File: src/rtl/jericalla_fetch.sv
// Instruction sequencer for the Jericalla datapath: loadable program memory,
// start/done handshake, fixed issue/hold window and optional skip-on-zero.
module jericalla_fetch #(
    parameter int AW   = 4,
    parameter int IW   = 17,
    parameter int HOLD = 2
) (
    input  logic          clk,
    input  logic          rst,
    input  logic          prog_we,
    input  logic [AW-1:0] prog_addr,
    input  logic [IW-1:0] prog_data,
    input  logic          start,
    input  logic [AW-1:0] last_addr,
    input  logic          skip_en,
    input  logic          Zflag,
    output logic [IW-1:0] Instruccion,
    output logic [AW-1:0] pc,
    output logic          busy,
    output logic          done
);

    typedef enum logic [2:0] {
        S_IDLE,
        S_FETCH,
        S_ISSUE,
        S_HOLD,
        S_DONE
    } state_t;

    localparam int CW = (HOLD > 1) ? $clog2(HOLD) : 1;

    state_t        state;
    state_t        state_nxt;
    logic [IW-1:0] mem [2**AW];
    logic [IW-1:0] ir;
    logic [CW-1:0] hold_cnt;
    logic          last_hold;
    logic          skip;
    logic          finish;
    logic [AW-1:0] pc_p1;
    logic [AW-1:0] pc_step;
    logic          idle_like;

    assign idle_like = (state == S_IDLE) || (state == S_DONE);
    assign last_hold = (state == S_HOLD) && (hold_cnt == '0);
    assign skip      = skip_en & Zflag;
    assign pc_p1     = pc + AW'(1);
    assign pc_step   = skip ? (pc + AW'(2)) : pc_p1;
    assign finish    = (pc == last_addr) || (skip && (pc_p1 == last_addr));

    // Memory has no reset so a loaded program survives rst.
    always_ff @(posedge clk) begin
        if (prog_we && idle_like) begin
            mem[prog_addr] <= prog_data;
        end
    end

    always_ff @(posedge clk) begin
        if (rst) begin
            state <= S_IDLE;
        end else begin
            state <= state_nxt;
        end
    end

    always_comb begin
        state_nxt = state;
        case (state)
            S_IDLE:  if (start) state_nxt = S_FETCH;
            S_DONE:  if (start) state_nxt = S_FETCH;
            S_FETCH: state_nxt = S_ISSUE;
            S_ISSUE: state_nxt = S_HOLD;
            S_HOLD: begin
                if (last_hold) begin
                    state_nxt = finish ? S_DONE : S_FETCH;
                end
            end
            default: state_nxt = S_IDLE;
        endcase
    end

    always_ff @(posedge clk) begin
        if (rst) begin
            pc       <= '0;
            ir       <= '0;
            hold_cnt <= '0;
        end else begin
            case (state)
                S_IDLE, S_DONE: if (start) pc <= '0;
                S_FETCH: ir <= mem[pc];
                S_ISSUE: hold_cnt <= CW'(HOLD - 1);
                S_HOLD: begin
                    if (last_hold) begin
                        if (!finish) pc <= pc_step;
                    end else begin
                        hold_cnt <= hold_cnt - CW'(1);
                    end
                end
                default: ;
            endcase
        end
    end

    // Bit 0 (RAM write enable) only reaches the datapath during ISSUE.
    always_comb begin
        Instruccion = '0;
        busy        = 1'b0;
        done        = 1'b0;
        case (state)
            S_FETCH: busy = 1'b1;
            S_ISSUE: begin
                Instruccion = ir;
                busy        = 1'b1;
            end
            S_HOLD: begin
                Instruccion = {ir[IW-1:1], 1'b0};
                busy        = 1'b1;
            end
            S_DONE:  done = 1'b1;
            default: ;
        endcase
    end

endmodule

File: config.mk
export PLATFORM = ihp-sg13g2
export DESIGN_NAME = jericalla_fetch
export DESIGN_NICKNAME = d
export VERILOG_FILES = /design/src/rtl/jericalla_fetch.sv
export SDC_FILE = /design/constraint.sdc
export NUM_CORES = 1
export LEC_CHECK = 0
export ABC_AREA = 1
export BUFFER_PORTS_ARGS = -buffer_cell sg13g2_buf_2
export CAP_MARGIN = 10
export CORE_MARGIN = 20
export CORE_UTILIZATION = 42
export CTS_BUF_LIST = sg13g2_buf_8
export DETAILED_ROUTE_END_ITERATION = 8
export HOLD_SLACK_MARGIN = 0.1
export PLACE_DENSITY = 0.6
export SYNTH_ARGS = -nofsm -noshare
export SYNTH_HDL_FRONTEND = slang
export SYNTH_SLANG_ARGS = --single-unit
File: constraint.sdc
create_clock -name clk -period 1.4 [get_ports clk]
set_input_delay 0.14 -clock clk [delete_from_list [all_inputs] [get_ports clk]]
set_output_delay 0.14 -clock clk [all_outputs]
set_load 0.1 [all_outputs]
# Yosys cells after proc, flatten, opt, wreduce, memory -nomap -nowiden
# Memories as Yosys holds them, arrays and structs flattened. A register that Yosys moved wholly into a read port is not among the register bits.
# Index checks and enable logic that the tools add are counted.
# Widths: inputs -> output; s select.
# op_classes
addsub,3
n_eq_ne,10
mux,16
bitwise,2
n_reduce_logical,13
# ops
op,count
$pmux 17 s2,1
$mux 4,4
$pmux 3 s4,1
$mux 3,3
$eq 4x4->1,2
$pmux 4 s2,1
$eq 3x2->1 const B,2
$ne 2x2->1 const B,3
$mux 1,5
$add 4x1->4 const B,1
$add 4x2->4 const B,1
$reduce_and 2->1,2
$reduce_and 4->1,1
$reduce_bool 2->1,2
$eq 3x1->1 const B,1
$eq 3x3->1 const B,1
$logic_and 1x1->1,3
$logic_not 3->1,1
$reduce_or 3->1,1
$logic_or 1x1->1,2
$ne 2x1->1 const B,1
$pmux 1 s2,1
$reduce_or 2->1,1
$and 1x1->1,1
2 further kinds,2
# totals
register_bits,8
mem_bits_rw,272
input_bits,31
wordCells,48
mem_count,1
# mem_list
name,words,word_bits,rd,rd_ports_with_merged_regs,wr,line,source
mem,16,17,1,1,1,35,logic [IW-1:0] mem [2**AW];

# Depth between registers and ports, before layout
# Gate-level depths: netlist of the first run.
# depth
depth_word,7
ltp_mapped,12

# Worst setup path before layout of the first run
# Ideal clock, no wire load.
# synth_path
path_kind,register to register
from,register pc[0]
to,register ir[0] (read register of mem)
t_arrival_ns,1.353
setup_slack_ns,-0.070
stages_incl_launch_ff,12
period_less_slack_ns,1.470
path_cell_list,dfrbpq_1 -> buf_8 -> buf_8 -> nor2_2 -> buf_8 -> buf_16 -> buf_8 -> a221oi_1 -> o21ai_1 -> nand3_1 -> nand3_1 -> and2_1
# synth_rtl
element,line,source
start: declaration,18,"output logic [AW-1:0] pc,"
start signal: assignment,95,if (!finish) pc <= pc_step;
end: declaration,36,logic [IW-1:0] ir;

==> results of run 1 <==
==> cell usage after synthesis <==
cell type and number:
xor2_1 1, nand4_1 1, nand3_1 117, a21o_1 5
nor2_2 9, nand2b_2 1, nor3_1 9, a221oi_1 26
nand2b_1 91, buf_2 31, nor2b_2 3, a21oi_2 5
nand2_2 9, nor2b_1 20, tiehi 1, and2_1 5
buf_16 3, o21ai_1 313, buf_4 40, xnor2_1 5
nor2_1 45, dfrbpq_1 297, nand2_1 343, a22oi_1 16
a21oi_1 69, inv_4 6, buf_1 31, buf_8 34
inv_2 3, inv_1 36
==> per-stage QoR <==
step	total power (W)	instances	area (µm²)	util, %
final	0.0238	2082	30500	49.7
after global routing	0.0247	2082	30500	49.7
after CTS	0.0238	2080	30400	49.4
after detailed placement	0.0190	2025	29100	47.4
after global placement	0.0189	2025	29100	47.4
after floorplan	0.0180	1871	28500	-
==> sequential cells by signal, indices dropped and copies added, names as in the netlist <==
name      flops
hold_cnt      1
ir           17
mem         272
pc            4
state         3
==> report_power, final <==
part	switching (W)	internal, W	total, W
combinational	0.00170	0.00136	0.00306
clock	0.00221	0.00260	0.00480
sequential	0.000939	0.0150	0.0159
total	0.00485	0.0190	0.0238
==> layout make-up <==
class | count | area [µm²]
Inverter | 45 | 290
Timing Repair Buffer | 299 | 2820
Tie cell | 297 | 2160
Sequential cell | 297 | 14600
Fill cell | 3602 | 30900
Clock buffer | 49 | 1160
Clock inverter | 2 | 23.6
Multi-Input combinational cell | 1093 | 9540
==> logic make-up after synthesis <==
family	share of synthesized area, %
simple gates	20.0
xor+xnor	0.330
compound gates	15.7
flops	55.2
other cells	0.0275
buf+inv	8.75
==> critical path, stage by stage, from the launching register on <==
cell and delay [ns]:
dfrbpq_2 0.27, nand2_2 0.08, inv_4 0.06, buf_2 0.14
buf_1 0.10, a221oi_1 0.14, a21oi_1 0.09, a22oi_1 0.21
a21oi_1 0.12
==> what timing repair did <==
| item | 4_1_cts | 5_1_grt |
|---|---|---|
| setup buffers | 0 | 2 |
| gates resized for setup | 1 | 36 |
| endpoints found under the hold margin | 10 | 0 |
| gates cloned | 0 | 0 |
| pin swaps | 1 | 4 |
| hold buffers | 4 | 0 |
| endpoints found under the setup margin | 1 | 82 |
==> per-layer routing <==
| layer | up-vias | global-route usage, % |
|---|---|---|
| Metal1 | 6236 | - |
| Metal2 | 5608 | 21.0 |
| Metal3 | 250 | 15.7 |
| Metal4 | 2 | 0.0761 |
| Metal5 | - | 0 |
==> worst paths after layout <==
kind            startpoint          end  cells past startpoint
max                  pc[0]        ir[8]                      8
min          prog_data[10]  mem[10][10]                      3
max reg2reg          pc[0]        ir[8]                      8
min reg2reg      mem[0][4]    mem[0][4]                      2
==> flow_results.org, run 1 <==
** Layout
- The library cell used most frequently in the layout, excluding fill and tap cells, is nand2_1.
- Synthesis-to-finish area growth :: 15.8%
- Number of nets in the final layout :: 2111
- Ratio of cells with drive above 1 in the final layout :: 12.1%
- Antenna diode instance count :: 0
- Leading cell types in the layout, fill and taps excluded :: nand2_1, o21ai_1, tiehi

** Route
- Summing over every cut layer, the via total after detailed routing is roughly 12000.
- Detail-routed net length per standard cell :: 28.4 µm
- Metal2 routed wirelength after detailed routing :: 29100 µm
- Dividing the detail-routed via count by the number of cells gives 5.81.
- The pre-antenna-repair detailed-routing pass consisted of 5 iterations.
- The count of nets left with antenna violations once routing finished came out at 0.
- The detailed router used layers up to and including Metal5.
- Number of design-rule violations left by the first detailed-router iteration :: 644
- After detailed routing, the number of remaining DRC violations is 0.
- Detailed routing placed a total of 1660 µm of wire on Metal4.
- Final WL :: 59100 µm
- The routed design uses around 28000 µm of Metal3 wire.

** Timing
- Final setup skew :: a little under 0.009 ns
- At the pin with the least slew margin, the transition time is 0.381 ns.
- The max-slew violation count is 0.
- Final Hold Viols :: 0
- After routing, the total negative slack on setup checks comes to 0 ns.
- The number of max-fanout violations in the final report is 0.
- Hold_ws :: 0.126 ns
- Headroom to the max-slew limit :: 84.8%
- Final worst setup slack :: 0.0653 ns
- Timing would allow up to ~750 MHz.
- Min Tclk post-route :: 1.33 ns
- Unrepaired setup endpoints after global routing :: true
- In the finished design, the share of the clock period the worst path needs comes to between 90% and 100%.
- Setup violations remaining at the end of the flow were counted as 0.

** Logic synthesis
- Summing every instance area after synthesis gives 26400 µm².
- In the post-synthesis netlist, the biggest area contributors are dfrbpq_1, o21ai_1, nand2_1, nand3_1, nand2b_1.
- Number of library cell types mapped by synthesis :: 30
- After technology mapping, the gate count stands at around 1600.
- Share of the yosys chip area belonging to registers :: 55.2%
- A synthesized cell averages around 17 µm².
- Yosys warnings :: 1
- After synthesis, the largest area contributor takes up between 50% and 60% of total cell area.
- Yosys top cell by area :: dfrbpq_1
- Counting flops and latches in the post-synthesis netlist gives 297.

** Clock tree
- Maximum clock insertion buffer count :: 3
- The H-tree was split into 3 levels.
- Clk slew on worst S/H paths :: roughly 0.03 ns
- The clock drives ~300 sinks.
- The later pin in the worst-skew pair is clocked with a latency of ~0.29 ns.
- Buffers inserted during clock tree synthesis total 47.
- TritonCTS built the clock tree.
- Clk Tree Root Cell :: buf_8

** Job
- Max Cap Violations :: 0

** Die
- # rows :: 65
- Tapcells :: 0
- Starting Density :: between 40% and 50%
- The total area inside the core boundary comes to 61400 µm².
- In this run the horizontal extent of the chip is 291 µm.
- Vertical die dimension :: 291 µm
- The floorplan step defined a die boundary enclosing 84400 µm².
- For this design the top-level I/O count stands at 54.

** Power and ir drop
- For this design the ratio of total power to cell area is 780 nW/µm².
- VDD IR max :: around 23 mV
- Leakage :: 2070 nW

** Global route
- Global-route wire length before repair :: 88400 µm
- Global routing used 9.06% of the available tracks across all layers.
- Initial antenna violation count :: 0
- Gr ovfl total :: 0
- The number of global-route vias before repair is 12300.
- Pin count of the biggest net entering global routing :: 9

** Critical path
- Critical path endpoint category :: register
- STA classifies the critical path startpoint as a register.
- Across all register-to-register paths, the minimum setup slack is between 0.06 and 0.07 ns.
- For the worst setup path, the data arrival time is 1.50 ns.
- Setup CP Type :: register to register
- STA puts the critical path data required time at 1.56 ns.
- Of all nets on the critical path, the largest fanout is 8.

** Place
- Placement Setup Slack :: -0.0335 ns
- Buffers placed on the I/O ports in this run total 53.
- DP Wirelength :: approximately 45000 µm
- Routability Congestion :: 0.481

** Run status
- Result of the run :: finished clean

** Hold path
- In this run the worst hold path is classified as input port to register.
Note: power is estimated with default switching activity, not from simulation.
==> run 2, diff against run 1 <==
--- a/config.mk
+++ b/config.mk
@@ -5,7 +5,6 @@
 export SDC_FILE = /design/constraint.sdc
 export NUM_CORES = 1
 export LEC_CHECK = 0
-export ABC_AREA = 1
 export BUFFER_PORTS_ARGS = -buffer_cell sg13g2_buf_2
 export CAP_MARGIN = 10
 export CORE_MARGIN = 20
==> flow_results.org, run 2 <==
** Die
- Tapcells :: 0 (unchanged)
- Core area :: 59200 µm² (-3.6%)
- The chip height is 285 µm (-1.8%).
- The number of ports placed on the die boundary was 54 (unchanged).
- # rows :: 64 (-1.5%)
- The initial cell density of the core is 42.7% (-0.28 points).
- DIE AREA :: 81400 µm² (-3.7%)
- Overall die width :: 285 µm (-1.8%)

** Route
- The remaining antenna violation count came to 0 (unchanged).
- Via count :: 7988 (-34%)
- Detail-routed net length per standard cell :: 33.8 µm (+19%)
- Number of design-rule violations left by the first detailed-router iteration :: 257 (-60%)
- Final WL :: 46400 µm (-22%)
- Number of remaining DRC errors :: 0 (unchanged)
- The first-pass iteration count of the detailed router is 4 (-1).
- The number of vias per cell came to 5.82 (+0.21%).

** Power and ir drop
- VDD IR max :: 7.42 mV (-68%)
- PwrDens :: 743 nW/µm² (-4.7%)
- The switching power is 0.00375 W (-23%).
- The part of the power in combinational logic came to 11.4% (-1.5 points).
- Switching power as a share of total power :: 16.7% (-3.6 points)
- The sequential share of power was 67.4% (+0.4 points).
- Int Pwr :: 0.0187 W (-1.6%)
- Clock share of power :: 21.2% (+1.0 points)
- Leakage :: 2030 nW (-2.4%)

** Critical path
- Critical path endpoint category :: register
- In this run the worst setup path begins at state[1].
- Critical path arrival :: 1.48 ns (-0.02 ns)
- The peak fanout along the critical path is 5 (-3).
- Setup CP Type :: register to register
- Critical register-to-register path startpoint :: state[1]
- Number of cells on the worst reg-to-reg path :: 7 (-1)
- The worst setup path is launched from a register.
- The worst endpoint required time came to 1.56 ns (about the same).

** Logic synthesis
- Largest cells by area after synthesis :: dfrbpq_1, mux2_1, mux4_1, buf_1, buf_8
- Of all cell types, the one taking the most synthesized area is dfrbpq_1.
- Synth Register Bits :: 297 (unchanged)
- Most common cell in the netlist :: dfrbpq_1
- Share of the yosys chip area belonging to registers :: 57.6% (+2.4 points)
- Mean post-synth cell area :: 27.6 µm² (+65%)
- Ranked by instance count, the synthesized netlist is headed by dfrbpq_1, mux2_1, mux4_1, buf_1.
- Post-synthesis cell area :: 25300 µm² (-4.2%)
- Number of library cell types mapped by synthesis :: 32 (+6.7%)
- Gate count after technology mapping :: 914 (-42%)
- Dominant synthesized flop cell :: dfrbpq_1
- The share of the synthesized area in the top cell type is 57.6% (+2.4 points).
- The count of warnings emitted by yosys came to 1 (unchanged).

** Timing
- The clock period minus worst slack is 1.32 ns (-0.0187 ns).
- The worst slew margin relative to its limit was 89.3% (+4.4 points).
- The sum of negative setup slack came to 0 ns (unchanged).
- Maximum frequency from static timing analysis :: 760 MHz (+1.4%)
- Tightest Pin Transition :: 0.269 ns (-0.112 ns)
- The number of max-fanout violations in the final report is 0 (unchanged).
- The max-slew violation count came to 0 (unchanged).
- The final hold violation count came to 0 (unchanged).
- Unrepaired setup endpoints after global routing :: true
- Final worst setup slack :: 0.0840 ns (+0.0187 ns)
- Portion of the clock cycle consumed by the worst path in the final layout :: 94.0% (-1.3 points)
- The total of endpoints with negative setup slack in the final report came to 0 (unchanged).
- Final setup skew :: 0.00749 ns (-0.00117 ns)

** Layout
- Antenna diode instance count :: 0 (unchanged)
- Final Non-Filler Cells :: 1372 (-34%)
- From synthesis to final layout, the design area changed by 19.3%.
- The number of flip-flops under the largest register name came to 272 (unchanged).
- Cell area after layout :: 30100 µm² (-1.3%)
- Most frequent standard cell in the layout excluding fill and tap cells :: tiehi
- The final core utilization came to 50.9% (+1.2 points).
- Leaving out fill and tap cells, the most frequent cells in the layout are tiehi, dfrbpq_1, mux2_1.
- Regs by FF count :: mem (272), ir (17), pc (4)
- Ratio of cells with drive above 1 in the final layout :: 13.6% (+1.5 points)
- Largest reg by FF count :: mem
- Number of fillers in the final layout :: 3132 (-13%)
- The final layout net count was 1401 (-34%).

** Clock tree
- Clk Tree Root Cell :: buf_8
- The total number of clock tree sinks came to 297 (unchanged).
- Clock tree from TritonCTS :: built
- Clock insertion delay at the later pin of the skew report :: 0.29 ns (about the same)
- The number of clock buffers inserted by TritonCTS was 47 (unchanged).
- The maximum root-to-sink buffer count is 3 (unchanged).
- The total number of H-tree levels came to 3 (unchanged).
- The post-CTS clock slew at the launch and capture registers of the worst setup and hold paths came to 0.03 ns (about the same).

** Hold path
- In this run the most critical hold path is launched from prog_data[1].
- HP Class :: input port to register
- Hold-critical path depth :: 2 (-1)

** Job
- The reported max-cap violation count is 0 (unchanged).

** Place
- Number of cells in the design after placement :: 1297 (-36%)
- The estimated wirelength of the detail-placed design was 35100 µm (-23%).
- The total placed instance area was 28300 µm² (-2.8%).
- The number of input and output port buffers inserted came to 53 (unchanged).
- Placement Setup Slack :: -0.0183 ns (+0.0152 ns)
- The global placer's final weighted congestion came to 0.473 (-1.7%).

** Global route
- The first-pass GRT wire length is 69000 µm (-22%).
- The maximum number of pins on one net before global-route repair came to 9 (unchanged).
- The global-route congestion overflow total was 0 (unchanged).
- The number of global-route vias before repair was 8914 (-28%).
- The number of antenna violations at the first check in global routing was 0 (unchanged).
- Global router's overall resource usage :: 7.53% (-1.5 points)

** Run status
- The run finished with clean final reports.
## run 2: cell type report
class                   instances  area (µm²)  share of cell area, %
clock buffers                  49        1160                   3.83
inverters                      23         125                  0.415
multi-input cells             490        9500                   31.5
flip-flops and latches        297       14600                   48.3
clock inverters                 2        23.6                 0.0782
repair buffers                214        2630                   8.72
tie cells                     297        2160                   7.15
## run 2: worst paths after layout
kind | endpoint | slack (ns)
worst min-delay path | mem[4][1] | 0.12
worst min register to register | ir[3] | 0.30
worst max register to register | mem[8][4] | 0.08
worst max-delay path | mem[8][4] | 0.08
## run 2: kinds of logic (layout without fill, tap and decap cells)
family	Yosys count	after routing	share of synthesized area [%]
flip-flops	297	297	57.6
multiplexers	357	357	32.4
buffers and inverters	126	288	4.86
other	1	297	0.0287
AO/OA/AOI/OAI	34	34	1.45
XOR/XNOR	3	3	0.172
AND/OR/NAND/NOR	96	96	3.52
## run 2: power groups by stage
stage	clock [W]	combinational (W)	sequential, W
finish	0.00475	0.00256	0.0151
global route	0.00510	0.00280	0.0153
CTS	0.00481	0.00256	0.0151
detailed placement	0	0.00249	0.0152
global placement	0	0.00246	0.0152
floorplan	0	0.00206	0.0149
## run 2: through the flow
stage          hold slack, ns  power (W)
2_1_floorplan           0.278     0.0170
3_3_place_gp            0.296     0.0177
3_5_place_dp            0.299     0.0177
4_1_cts                 0.102     0.0225
5_1_grt                 0.116     0.0232
6_report                0.122     0.0224
## run 2: timing repair
action                                 4_1_cts  5_1_grt
endpoints found under the hold margin       35        2
gates resized for setup                     19       36
hold buffers                                15        2
setup endpoints to repair                   21      172
setup buffers                                1        6
pin swaps                                    1        5
## run 2: critical path, stage by stage (launching register included)
cell and delay [ns]:
dfrbpq_1 0.21, nor2_2 0.14, nand4_1 0.13, buf_2 0.13, buf_1 0.08, nor3_2 0.17, buf_2 0.17, mux2_1 0.17
## run 2: metal layers
layer	up-vias	global-route usage [%]	wire, µm	part of all wire [%]
Metal1	4290	-	-	-
Metal2	3642	17.6	24300	52
Metal3	56	12.9	21700	47
Metal4	0	0.101	351	0.76
Metal5	-	0	0	0
==> run 3, diff against run 2 <==
==> constraint.sdc (replaced) <==
create_clock -name clk -period 1.3 [get_ports clk]
set_input_delay 0.13 -clock clk [delete_from_list [all_inputs] [get_ports clk]]
set_output_delay 0.13 -clock clk [all_outputs]
set_load 0.1 [all_outputs]
==> flow_results.org, run 3 (synthesis gave the netlist of run 2 again) <==
** Timing
- Final worst setup slack :: 0.0156 ns (-0.0684 ns)
- The total of endpoints with negative setup slack in the final report was 0 (unchanged).
- The final hold violation count was 0 (unchanged).
- Setup repair after global routing could not meet its margin everywhere.
- The portion of the clock cycle consumed by the worst path in the final layout came to 98.8% (+4.8 points).
- Sum of negative setup slack :: 0 ns (unchanged)
- The max-slew violation count came to 0 (unchanged).
- The maximum frequency from static timing analysis is 779 MHz (+2.5%).
- Pins over their fanout limit :: 0 (unchanged)
- Min Tclk post-route :: 1.28 ns (-0.0316 ns)
- The worst slew margin relative to its limit was 89.6% (+0.37 points).
- The worst hold margin is 0.205 ns (+0.0830 ns).
- The worst clock skew came to 0.00972 ns (+0.00223 ns).
- The measured slew at the worst slew-check pin was 0.260 ns (-0.00924 ns).

** Clock tree
- The maximum root-to-sink buffer count is 3 (unchanged).
- TritonCTS built the clock tree.
- Num Clock Sinks :: 297 (unchanged)
- The clock latency at the later pin of the worst-skew pair is 0.29 ns (about the same).
- The total number of H-tree levels came to 3 (unchanged).
- The number of clock buffers inserted by TritonCTS came to 47 (unchanged).
- Clk slew on worst S/H paths :: 0.03 ns (about the same)
- Clk Tree Root Cell :: buf_8

** Run status
- The run finished with clean final reports.

** Critical path
- Count of buffer and inverter cells on the critical path :: 2 (-1)
- Number of cells on the worst reg-to-reg path :: 6 (-1)
- Required arrival time at the worst endpoint :: 1.47 ns (-0.09 ns)
- The critical path goes through nor2_2 -> nand4_1 -> nor2_1 -> buf_1 -> buf_2 -> mux2_1.
- STA classifies the critical path endpoint as a register.
- The peak fanout along the critical path was 5 (unchanged).
- Max incr delay on CP :: 0.19 ns (-0.02 ns)
- By startpoint and endpoint, the worst setup path is classified as register to register.
- The critical path depth was 6 (-1).
- The worst setup path is launched from a register.
- Category of cells accounting for the largest share of critical-path delay :: simple AND/OR/NAND/NOR gates
- The arrival time reported for the critical path endpoint was 1.45 ns (-0.03 ns).
- Crit path max-delay cell type :: dfrbpq_2

** Job
- The reported max-cap violation count was 0 (unchanged).

** Route
- The number of vias per cell is 5.82 (about the same).
- Via count :: 8086 (+1.2%)
- Iteration count of the initial detailed-routing pass :: 4 (unchanged)
- The wire length on Metal2 came to 23800 µm (-2.2%).
- Detail-routed net length per standard cell :: 33.1 µm (-2.0%)
- The first-iteration detailed-routing DRC count came to 286 (+11%).
- The residual DRC count is 0 (unchanged).
- The detailed-route wire length is 46100 µm (-0.73%).
- Routed Metal4 length :: 489 µm (+39%)
- The Metal3 layer wire length in the routed design is 21800 µm (+0.23%).
- Highest metal layer with signal wires :: Metal5
- Final antenna-violating net count :: 0 (unchanged)

** Power and ir drop
- VDD IR max :: 9.04 mV (+22%)
- The power density over the cells was 784 nW/µm² (+5.5%).
- The internal power summed over all cells is 0.0201 W (+7.9%).
- The part of the power in combinational logic is 11.7% (+0.3 points).
- The total power was 0.0242 W (+8.1%).
- Net switching power :: 0.00408 W (+8.9%)
- The proportion of power drawn by the clock network came to 21.2% (about the same).
- Sequential power share :: 67.1% (-0.3 points)
- The static leakage is 1990 nW (-1.6%).
- The switching power share of the total came to 16.8% (+0.12 points).

** Die
- The number of tap cells added at floorplan was 0 (unchanged).
- Overall die width :: 285 µm (unchanged)
- The floorplan die area was 81400 µm² (unchanged).
- The floorplan core area is 59200 µm² (unchanged).
- # rows :: 64 (unchanged)
- Starting Density :: 42.7% (unchanged)
- Num ports :: 54 (unchanged)
- Vertical die dimension :: 285 µm (unchanged)

** Layout
- Most frequent standard cell in the layout excluding fill and tap cells :: tiehi
- Antenna diode instance count :: 0 (unchanged)
- Largest reg by FF count :: mem
- The largest registers in the layout are mem (272), ir (17), pc (4).
- Compared with the post-synthesis result, the final layout area differs by 22.3%.
- The share of final-layout standard cells stronger than drive strength 1 is 15.7% (+2.1 points).
- The library cells used most frequently in the layout, excluding fill and tap cells, are tiehi, dfrbpq_1, mux2_1.
- The final layout net count came to 1419 (+1.3%).
- The final non-filler cell total is 1390 (+1.3%).
- Number of fillers in the final layout :: 3128 (-0.13%)
- The number of flip-flops under the largest register name was 272 (unchanged).

** Global route
- The global-route congestion overflow total was 0 (unchanged).
- The number of antenna violations at the first check in global routing came to 0 (unchanged).
- The combined global-route utilization of all metal layers came to 7.44% (-0.092 points).
- Number of global-route vias before repair :: 8918 (+0.045%)
- The first-pass GRT wire length is 68300 µm (-0.91%).
- Pin count of the biggest net entering global routing :: 9 (unchanged)

** Place
- The pre-CTS setup slack is -0.132 ns (-0.114 ns).
- The cell count after placement is 1303 (+0.46%).
- The global placer's final weighted congestion was 0.473 (about the same).
- Total of buffers placed on input and output ports :: 53 (unchanged)
- The estimated wirelength of the detail-placed design is 34500 µm (-1.8%).

** Hold path
- The count of cells along the worst hold path was 3 (+1).
- HP Class :: input port to register
==> run 3: cell types whose count changed in the layout (fill, tap and decap cells not counted), sizes merged <==
cell and delta:
buf +18
==> run 3: area by class of cell <==
type | instances | area, µm² | area share (%)
multi-input combinational | 490 | 9540 | 30.9
clock buffer | 49 | 1160 | 3.74
timing repair buffer | 232 | 3320 | 10.8
clock inverter | 2 | 23.6 | 0.0764
sequential | 297 | 14600 | 47.1
tie | 297 | 2160 | 6.98
inverter | 23 | 125 | 0.405
==> run 3: power groups by stage <==
stage / Combinational (W) / Sequential (W) / Clock (W)
final: 0.00283 / 0.0162 / 0.00514
after global routing: 0.00307 / 0.0164 / 0.00557
after CTS: 0.00282 / 0.0163 / 0.00522
after detailed placement: 0.00274 / 0.0164 / 0
after global placement: 0.00270 / 0.0164 / 0
after floorplan: 0.00223 / 0.0161 / 0
==> run 3: per-layer routing <==
metal	global-route usage, %	vias up
Metal1	-	4330
Metal2	17.6	3689
Metal3	12.6	65
Metal4	0	2
Metal5	0	-
==> run 3: repair_timing <==
item,4_1_cts,5_1_grt
resized for setup,25,37
endpoints found under the hold margin,58,0
endpoints found under the setup margin,132,202
hold buffers,17,0
setup buffers,5,14
pin swaps,4,11
==> run 3: worst reg2reg max path, stage delays in order, from the launching register on <==
cell,delay (ns)
dfrbpq_2,0.19
nor2_2,0.14
nand4_1,0.19
nor2_1,0.18
buf_1,0.16
buf_2,0.13
mux2_1,0.17
==> run 3: per-stage QoR <==
stage	utilization, %	cell area (µm²)
final	52.2	30900
after global routing	52.2	30900
after CTS	51.6	30600
after detailed placement	48.8	28900
after global placement	48.8	28900
after floorplan	-	27700
==> run 3: path summary, 6_finish.rpt <==
| check | startpoint | to | slack, ns |
|---|---|---|---|
| worst min register to register | ir[3] | ir[3] | 0.31 |
| worst min-delay path | prog_data[6] | mem[3][6] | 0.21 |
| worst max-delay path | state[1] | mem[11][0] | 0.02 |
| worst max register to register | state[1] | mem[11][0] | 0.02 |
